[src/rtl/priority_encoder_16line_4line_if.sv]
// Request/grant bundle between the request sources, the encoder and the consuming sequencer.
// slave is the encoder side; master is the sources/consumer side.
interface priority_encoder_16line_4line_if;
  logic        o_en;
  logic [15:0] req;
  logic        ack;
  logic [3:0]  code;
  logic        valid;
  logic [15:0] grant;
  logic [15:0] pending;

  modport master (
    output o_en, req, ack,
    input  code, valid, grant, pending
  );

  modport slave (
    input  o_en, req, ack,
    output code, valid, grant, pending
  );
endinterface

[src/rtl/priority_encoder_16line_4line.sv]
// Registered 16-to-4 priority encoder: req->valid 2 cycles, one IDLE cycle after each ack.
// Code holds until an ack qualified by o_en; o_en hides outputs without stalling capture/arbitration.
module priority_encoder_16line_4line #(
  parameter int unsigned LOW_FIRST = 1
) (
  input  logic                            clk,
  input  logic                            rst_n,
  priority_encoder_16line_4line_if.slave  bus
);

  typedef enum logic {
    IDLE  = 1'b0,
    GRANT = 1'b1
  } state_t;

  state_t      state_q, state_d;
  logic [3:0]  code_q, code_d;
  logic [15:0] pending_q, pending_d;

  logic        eff_ack;
  logic [15:0] clr_mask;
  logic [3:0]  pick;

  // Highest-priority set bit of the registered pending vector only.
  always_comb begin
    pick = 4'd0;
    if (LOW_FIRST != 0) begin
      for (int i = 15; i >= 0; i--) begin
        if (pending_q[i]) pick = 4'(i);
      end
    end else begin
      for (int i = 0; i < 16; i++) begin
        if (pending_q[i]) pick = 4'(i);
      end
    end
  end

  always_comb begin
    eff_ack   = bus.ack && bus.o_en && (state_q == GRANT);
    clr_mask  = eff_ack ? (16'h0001 << code_q) : 16'h0000;
    // A fresh request wins over the retire of the same line.
    pending_d = (pending_q & ~clr_mask) | bus.req;
    state_d   = state_q;
    code_d    = code_q;
    case (state_q)
      IDLE: begin
        if (pending_q != 16'h0000) begin
          code_d  = pick;
          state_d = GRANT;
        end
      end
      GRANT: begin
        if (eff_ack) state_d = IDLE;
      end
      default: state_d = IDLE;
    endcase
  end

  always_ff @(posedge clk or negedge rst_n) begin
    if (!rst_n) begin
      state_q   <= IDLE;
      code_q    <= 4'd0;
      pending_q <= 16'h0000;
    end else begin
      state_q   <= state_d;
      code_q    <= code_d;
      pending_q <= pending_d;
    end
  end

  always_comb begin
    bus.valid   = (state_q == GRANT) && bus.o_en;
    bus.code    = bus.o_en ? code_q : 4'd0;
    bus.grant   = bus.valid ? (16'h0001 << code_q) : 16'h0000;
    bus.pending = pending_q;
  end

endmodule

[src/flat_wrapper.sv]
// flat-port wrapper written by rule: the top's interface ports become plain ports
module priority_encoder_16line_4line_flat 
#(
  parameter int unsigned LOW_FIRST = 1
)
  (clk, rst_n, bus_o_en, bus_req, bus_ack, bus_code, bus_valid, bus_grant, bus_pending);
  priority_encoder_16line_4line_if bus_i ();
  input  logic clk;
  input  logic rst_n;
  input wire logic [$bits(bus_i.o_en)-1:0] bus_o_en;
  input wire logic [$bits(bus_i.req)-1:0] bus_req;
  input wire logic [$bits(bus_i.ack)-1:0] bus_ack;
  output wire logic [$bits(bus_i.code)-1:0] bus_code;
  output wire logic [$bits(bus_i.valid)-1:0] bus_valid;
  output wire logic [$bits(bus_i.grant)-1:0] bus_grant;
  output wire logic [$bits(bus_i.pending)-1:0] bus_pending;
  assign bus_i.o_en = bus_o_en;
  assign bus_i.req = bus_req;
  assign bus_i.ack = bus_ack;
  assign bus_code = bus_i.code;
  assign bus_valid = bus_i.valid;
  assign bus_grant = bus_i.grant;
  assign bus_pending = bus_i.pending;
  priority_encoder_16line_4line #(.LOW_FIRST(LOW_FIRST)) u_core (.clk(clk), .rst_n(rst_n), .bus(bus_i));
endmodule
[config.mk]
export PLATFORM = asap7
export DESIGN_NAME = priority_encoder_16line_4line_flat
export DESIGN_NICKNAME = d
export VERILOG_FILES = /design/src/rtl/priority_encoder_16line_4line_if.sv /design/src/rtl/priority_encoder_16line_4line.sv /design/src/flat_wrapper.sv
export SDC_FILE = /design/constraint.sdc
export NUM_CORES = 1
export LEC_CHECK = 0
export BUFFER_PORTS_ARGS = -buffer_cell BUFx4_ASAP7_75t_R
export CAP_MARGIN = 20
export CORE_UTILIZATION = 45
export CORNER = WC
export CTS_CLUSTER_SIZE = 16
export DETAILED_ROUTE_END_ITERATION = 6
export PLACE_DENSITY = 0.85
export SLEW_MARGIN = 40
export SYNTH_ARGS = -nofsm -noshare
export SYNTH_HDL_FRONTEND = slang
export SYNTH_SLANG_ARGS = --single-unit
export TNS_END_PERCENT = 1
[constraint.sdc]
# times in ps, capacitances in fF
create_clock -name clk -period 335 [get_ports clk]
set_input_delay 33.5 -clock clk [delete_from_list [all_inputs] [get_ports clk]]
set_output_delay 33.5 -clock clk [all_outputs]
set_load 1 [all_outputs]
=== Word-level counts from Yosys, hierarchy flattened ===
Cells that the tools add are included.

* Order comparisons: 0
* Shift-type cells: 1
* Muxes and demuxes: 22
* Multiply operators: 0
* Eq/ne operators: 0
* Add/subtract/negate cells: 0
* Bitwise logic cells: 4
* Reduce and logical (&&, ||, !) cells: 5
* Divide/modulo/power cells: 0

{| class="wikitable"
|+ Operator list
! kind !! count
|-
| $mux 4 || 17
|-
| $mux 16 || 2
|-
| $and 16x16->16 || 1
|-
| $not 16->16 || 1
|-
| $or 16x16->16 || 1
|-
| $reduce_bool 16->1 || 1
|-
| $shl 1x4->16 const A || 1
|-
| $logic_and 1x1->1 || 3
|-
| $mux 1 || 2
|-
| $pmux 1 s2 || 1
|-
| $reduce_and 2->1 || 1
|-
| $not 1->1 || 1
|}

* Register bits: 21
* Bits of input ports: 20
* Bits in latches: 0
* Memories: 0
* ROM bits: 0
* Memory bits (writable): 0

=== Depth between registers and ports, before layout ===
* Word-level depth: 16
* Depth in mapped cells: 6
* Mapped depth without buffers: 5

=== Worst setup path after synthesis ===
No wires, ideal clock.

* Path kind: register to register
* From: register u_core.pending_q[8] (netlist: u_core.bus.pending[8])
* To: register u_core.code_q[1]
* Cell stages (with the launch flop): 6
* Period minus slack after synthesis: 337.3 ps
* Arrival: 303.4 ps
* Buffers on the path: 0
* Path slack: -2.3 ps
* Data required time: 301.1 ps
* Cells stage by stage: DFFASRHQNx1 AND4x2 AO21x2 NAND2x1 AND5x1 AO21x2

* Cells in the longest elaborated chain, start to end: 9
* Elaborated cells on any way between the ends: 11
* Those cells by class: mux (9); reduce/logical (2)

{| class="wikitable"
|+ RTL lines
! element !! RTL line !! text
|-
| start: declaration || priority_encoder_16line_4line.sv:18 || <nowiki>logic [15:0] pending_q, pending_d;</nowiki>
|-
| start signal: assignment || priority_encoder_16line_4line.sv:67 || <nowiki>pending_q <= pending_d;</nowiki>
|-
| $mux 4 (9 in a row) || priority_encoder_16line_4line.sv:29 || <nowiki>if (pending_q[i]) pick = 4'(i);</nowiki>
|-
| end signal: assignment || priority_encoder_16line_4line.sv:66 || <nowiki>code_q <= code_d;</nowiki>
|-
| end: declaration || priority_encoder_16line_4line.sv:17 || <nowiki>logic [3:0] code_q, code_d;</nowiki>
|}

Parallel ways exist; a longest one is shown, timed or not.
A chain may end at the register's enable or synchronous reset.

=== Worst setup path after layout ===
* From: register u_core.code_q[0]
* To: output bus_grant[6]

* Cells in the longest elaborated chain, start to end: 2

{| class="wikitable"
|+ RTL lines
! element !! RTL line !! text
|-
| $shl 1x4->16 || priority_encoder_16line_4line.sv:74 || <nowiki>bus.grant = bus.valid ? (16'h0001 << code_q) : 16'h0000;</nowiki>
|-
| $mux 16 || priority_encoder_16line_4line.sv:74 ||
|-
| end: declaration || flat_wrapper.sv:15 || <nowiki>output wire logic [$bits(bus_i.grant)-1:0] bus_grant;</nowiki>
|}

No other way between the ends.

==> flow_metrics.env <==
export IMPL_status="finished, violations left"
export IMPL_violations="setup timing"
export IMPL_ys_ff_latch=21
export IMPL_synth_top_area_cell="DFFASRHQNx1"
export IMPL_drtAntennaViolNets=0
export IMPL_vias_per_cell=6.02
export IMPL_die_h_um=8.46
export IMPL_grt_pass1_wl_um=872
export IMPL_cts_tree="done"
export IMPL_yosysTopAreaCellShare_pct=42.3
export IMPL_drv_slew=0
export IMPL_ff2ff_path_depth=5
export IMPL_finalHoldViolations=0
export IMPL_worstSetupEndpointType="output port"
export IMPL_row_count=23
export IMPL_cts_buffers=3
export IMPL_synthesis_instances=148
export IMPL_stdcell_count=326
export IMPL_drt_total_wl_um=571
export IMPL_start_kind="register"
export IMPL_min_to="u_core.state_q"
export IMPL_io_pins=57
export IMPL_r2r_end="u_core.code_q[1]"
export IMPL_cellLeakagePower_nw=461
export IMPL_worstHoldPathCells=3
export IMPL_pwr_share_comb_pct=59.6
export IMPL_avgSynthCellArea_sq_um=0.127
export IMPL_num_vias=1964
export IMPL_wire_per_inst_um=1.75
export IMPL_cts_sinks=21
export IMPL_n_antenna_cell=0
export IMPL_max_slew_margin_pct=56.2
export IMPL_final_nets=301
export IMPL_place_port_buffers=56
export IMPL_die_area_sq_um=71.6
export IMPL_ctsLongestPathBuffers=2
export IMPL_worst_pin_slew_ps=140
export IMPL_netSwitchingPower_mw=0.0922
export IMPL_fin_crit_sh_pct=115
export IMPL_synth_cell_types=24
export IMPL_seqPwrFrac_pct=29.2
export IMPL_grt_max_degree=22
export IMPL_power_density_nw_per_um2=7530
export IMPL_netlist_area_sq_um=18.8
export IMPL_overflow=0
export IMPL_gp_congestion=0.547
export IMPL_drv_cap=0
export IMPL_yosysWarnings=1
export IMPL_synth_area_leaders="DFFASRHQNx1, AND3x1, NAND2x1"
export IMPL_die_x_um=8.46
export IMPL_synth_seq_area_share_pct=42.3
export IMPL_area_delta_synth_final_pct=70.9
export IMPL_peakVddDrop_uv=2940
export IMPL_drc=0
export IMPL_hold_path_class="input port to register"
export IMPL_grt_pass1_vias=1902
export IMPL_dpl_hpwl_um=417
export IMPL_min_period_ps=387
export IMPL_fin_ws_ps=-51.7
export IMPL_core_sq_um=39.9
export IMPL_grt_setup_unrepaired="yes"
export IMPL_max_freq_mhz=2590
export IMPL_required_ps=302
export IMPL_pwr_share_clk_pct=11.2
export IMPL_drt_pass1_iterations=3
export IMPL_setup_tns_final_ps=-809
export IMPL_ctsHtreeMaxLevel=1
export IMPL_first_iter_violations=12
export IMPL_clk_pin_slew_ps=53
export IMPL_finClkSkew_ps=7.27
export IMPL_dpl_cell_count=293
export IMPL_ctsRootBufferMaster="BUFx2"
export IMPL_drive_gt1_share_pct=52.5
export IMPL_crit_arrival_ps=353
export IMPL_crit_type="register to output port"
export IMPL_intPower_mw=0.149
export IMPL_worstReg2RegStart="u_core.bus.pending[11]"
export IMPL_worst_path_max_fanout=4
export IMPL_insertion_delay_ps=71
export IMPL_switching_share_pct=38.1
export IMPL_ff2ff_setup_slack_ps=-9
export IMPL_fill_cells=177
export IMPL_hp_start="bus_o_en"
export IMPL_start_util_pct=47.1
export IMPL_grt_usage_pct=9.96
export IMPL_setup_violations=21
export IMPL_holdWs_ps=4.67
==> cell type report <==
cell class                 instances  area (sq um)  share of cell area (%)
sequential                        21          7.96                    24.8
tap                               46          1.34                    4.17
tie                               21         0.919                    2.86
clock buffer                       4         0.292                   0.907
multi-input combinational         97          10.0                    31.3
timing repair buffer             113          10.4                    32.4
inverter                          24          1.18                    3.68
==> metrics by stage <==
step	instance area [sq um]	power (mW)	utilization [%]	worst slack [ps]
floorplan	19.7	0.136	-	1.69
global placement	28.4	0.178	71.2	6.97
detailed placement	28.4	0.179	71.2	-0.546
CTS	31.3	0.226	78.4	-50.7
global route	32.1	0.249	80.5	-64.2
finish	32.1	0.242	80.5	-51.7
==> power by group through the flow <==
stage / Combinational [mW] / Sequential, mW / Clock, mW
after detailed placement: 0.108 / 0.0711 / 0
after global routing: 0.149 / 0.0713 / 0.0290
final: 0.144 / 0.0706 / 0.0271
after floorplan: 0.0612 / 0.0752 / 0
after CTS: 0.128 / 0.0704 / 0.0271
after global placement: 0.107 / 0.0710 / 0
==> Yosys cell counts (all sizes together) <==
cell type and number:
AOI221 1, BUF 5, AO21 24, DFFASRHQN 21, AND2 7, AND5 1, TIEHI 1, INV 24
AND4 5, AND3 28, OR3 1, AOI21 2, AO221 1, AOI22 2, NAND2 22, OA211 1
OAI21 2
==> registers in the layout (all words and copies together), names as in the netlist <==
| name | flops |
|---|---|
| u_core.state_q | 1 |
| u_core.bus.pending | 16 |
| u_core.code_q | 4 |
==> logic make-up (layout without fill, tap and decap cells) <==
logic type | after synthesis | count (layout) | share of synthesized area [%]
simple gates | 64 | 64 | 31.2
compound gates | 33 | 33 | 17.9
flops | 21 | 21 | 42.3
buf+inv | 29 | 141 | 8.29
other cells | 1 | 21 | 0.233
==> layer usage <==
metal	vias to the layer above	global-route usage, %	wire (um)
M1	738	-	-
M3	155	21.6	280
M2	1035	19.7	189
M6	0	0	0
M7	-	0	0
M5	0	4.10	34
M4	36	3.18	66
==> cell usage in the layout, fill, tap and decap left out, drive strengths merged, types with 5 or more instances in the layout <==
cell type / instances
AND3: 28
AND4: 5
TIEHI: 21
INV: 24
BUF: 117
AND2: 7
AO21: 24
DFFASRHQN: 21
NAND2: 22
==> worst max-delay path, cell delays in order, from the launching register on <==
cell	delay, ps
DFFASRHQNx1	116
BUFx3	48
AND3x4	45
AND3x1	44
BUFx4f	29
==> worst max-delay path by stage <==
stage                      startpoint          endpoint  slack (ps)  cells after the start
4_1_cts              u_core.code_q[3]      bus_grant[5]         -51                      4
3_5_place_dp   u_core.bus.pending[11]  u_core.code_q[1]        -0.5                      5
6_report             u_core.code_q[0]      bus_grant[6]         -52                      4
5_1_grt              u_core.code_q[0]      bus_grant[6]         -64                      4
2_1_floorplan   u_core.bus.pending[8]  u_core.code_q[1]           2                      5
3_3_place_gp   u_core.bus.pending[11]  u_core.code_q[1]           7                      5
==> timing repair <==
item | 4_1_cts | 5_1_grt
setup buffers | 5 | 5
hold endpoints to repair | 38 | 0
setup endpoints to repair | 19 | 36
resized for setup | 28 | 15
gates cloned | 0 | 0
pin swaps | 5 | 10
hold buffers | 19 | 0
(Power assumes the default switching activity.)
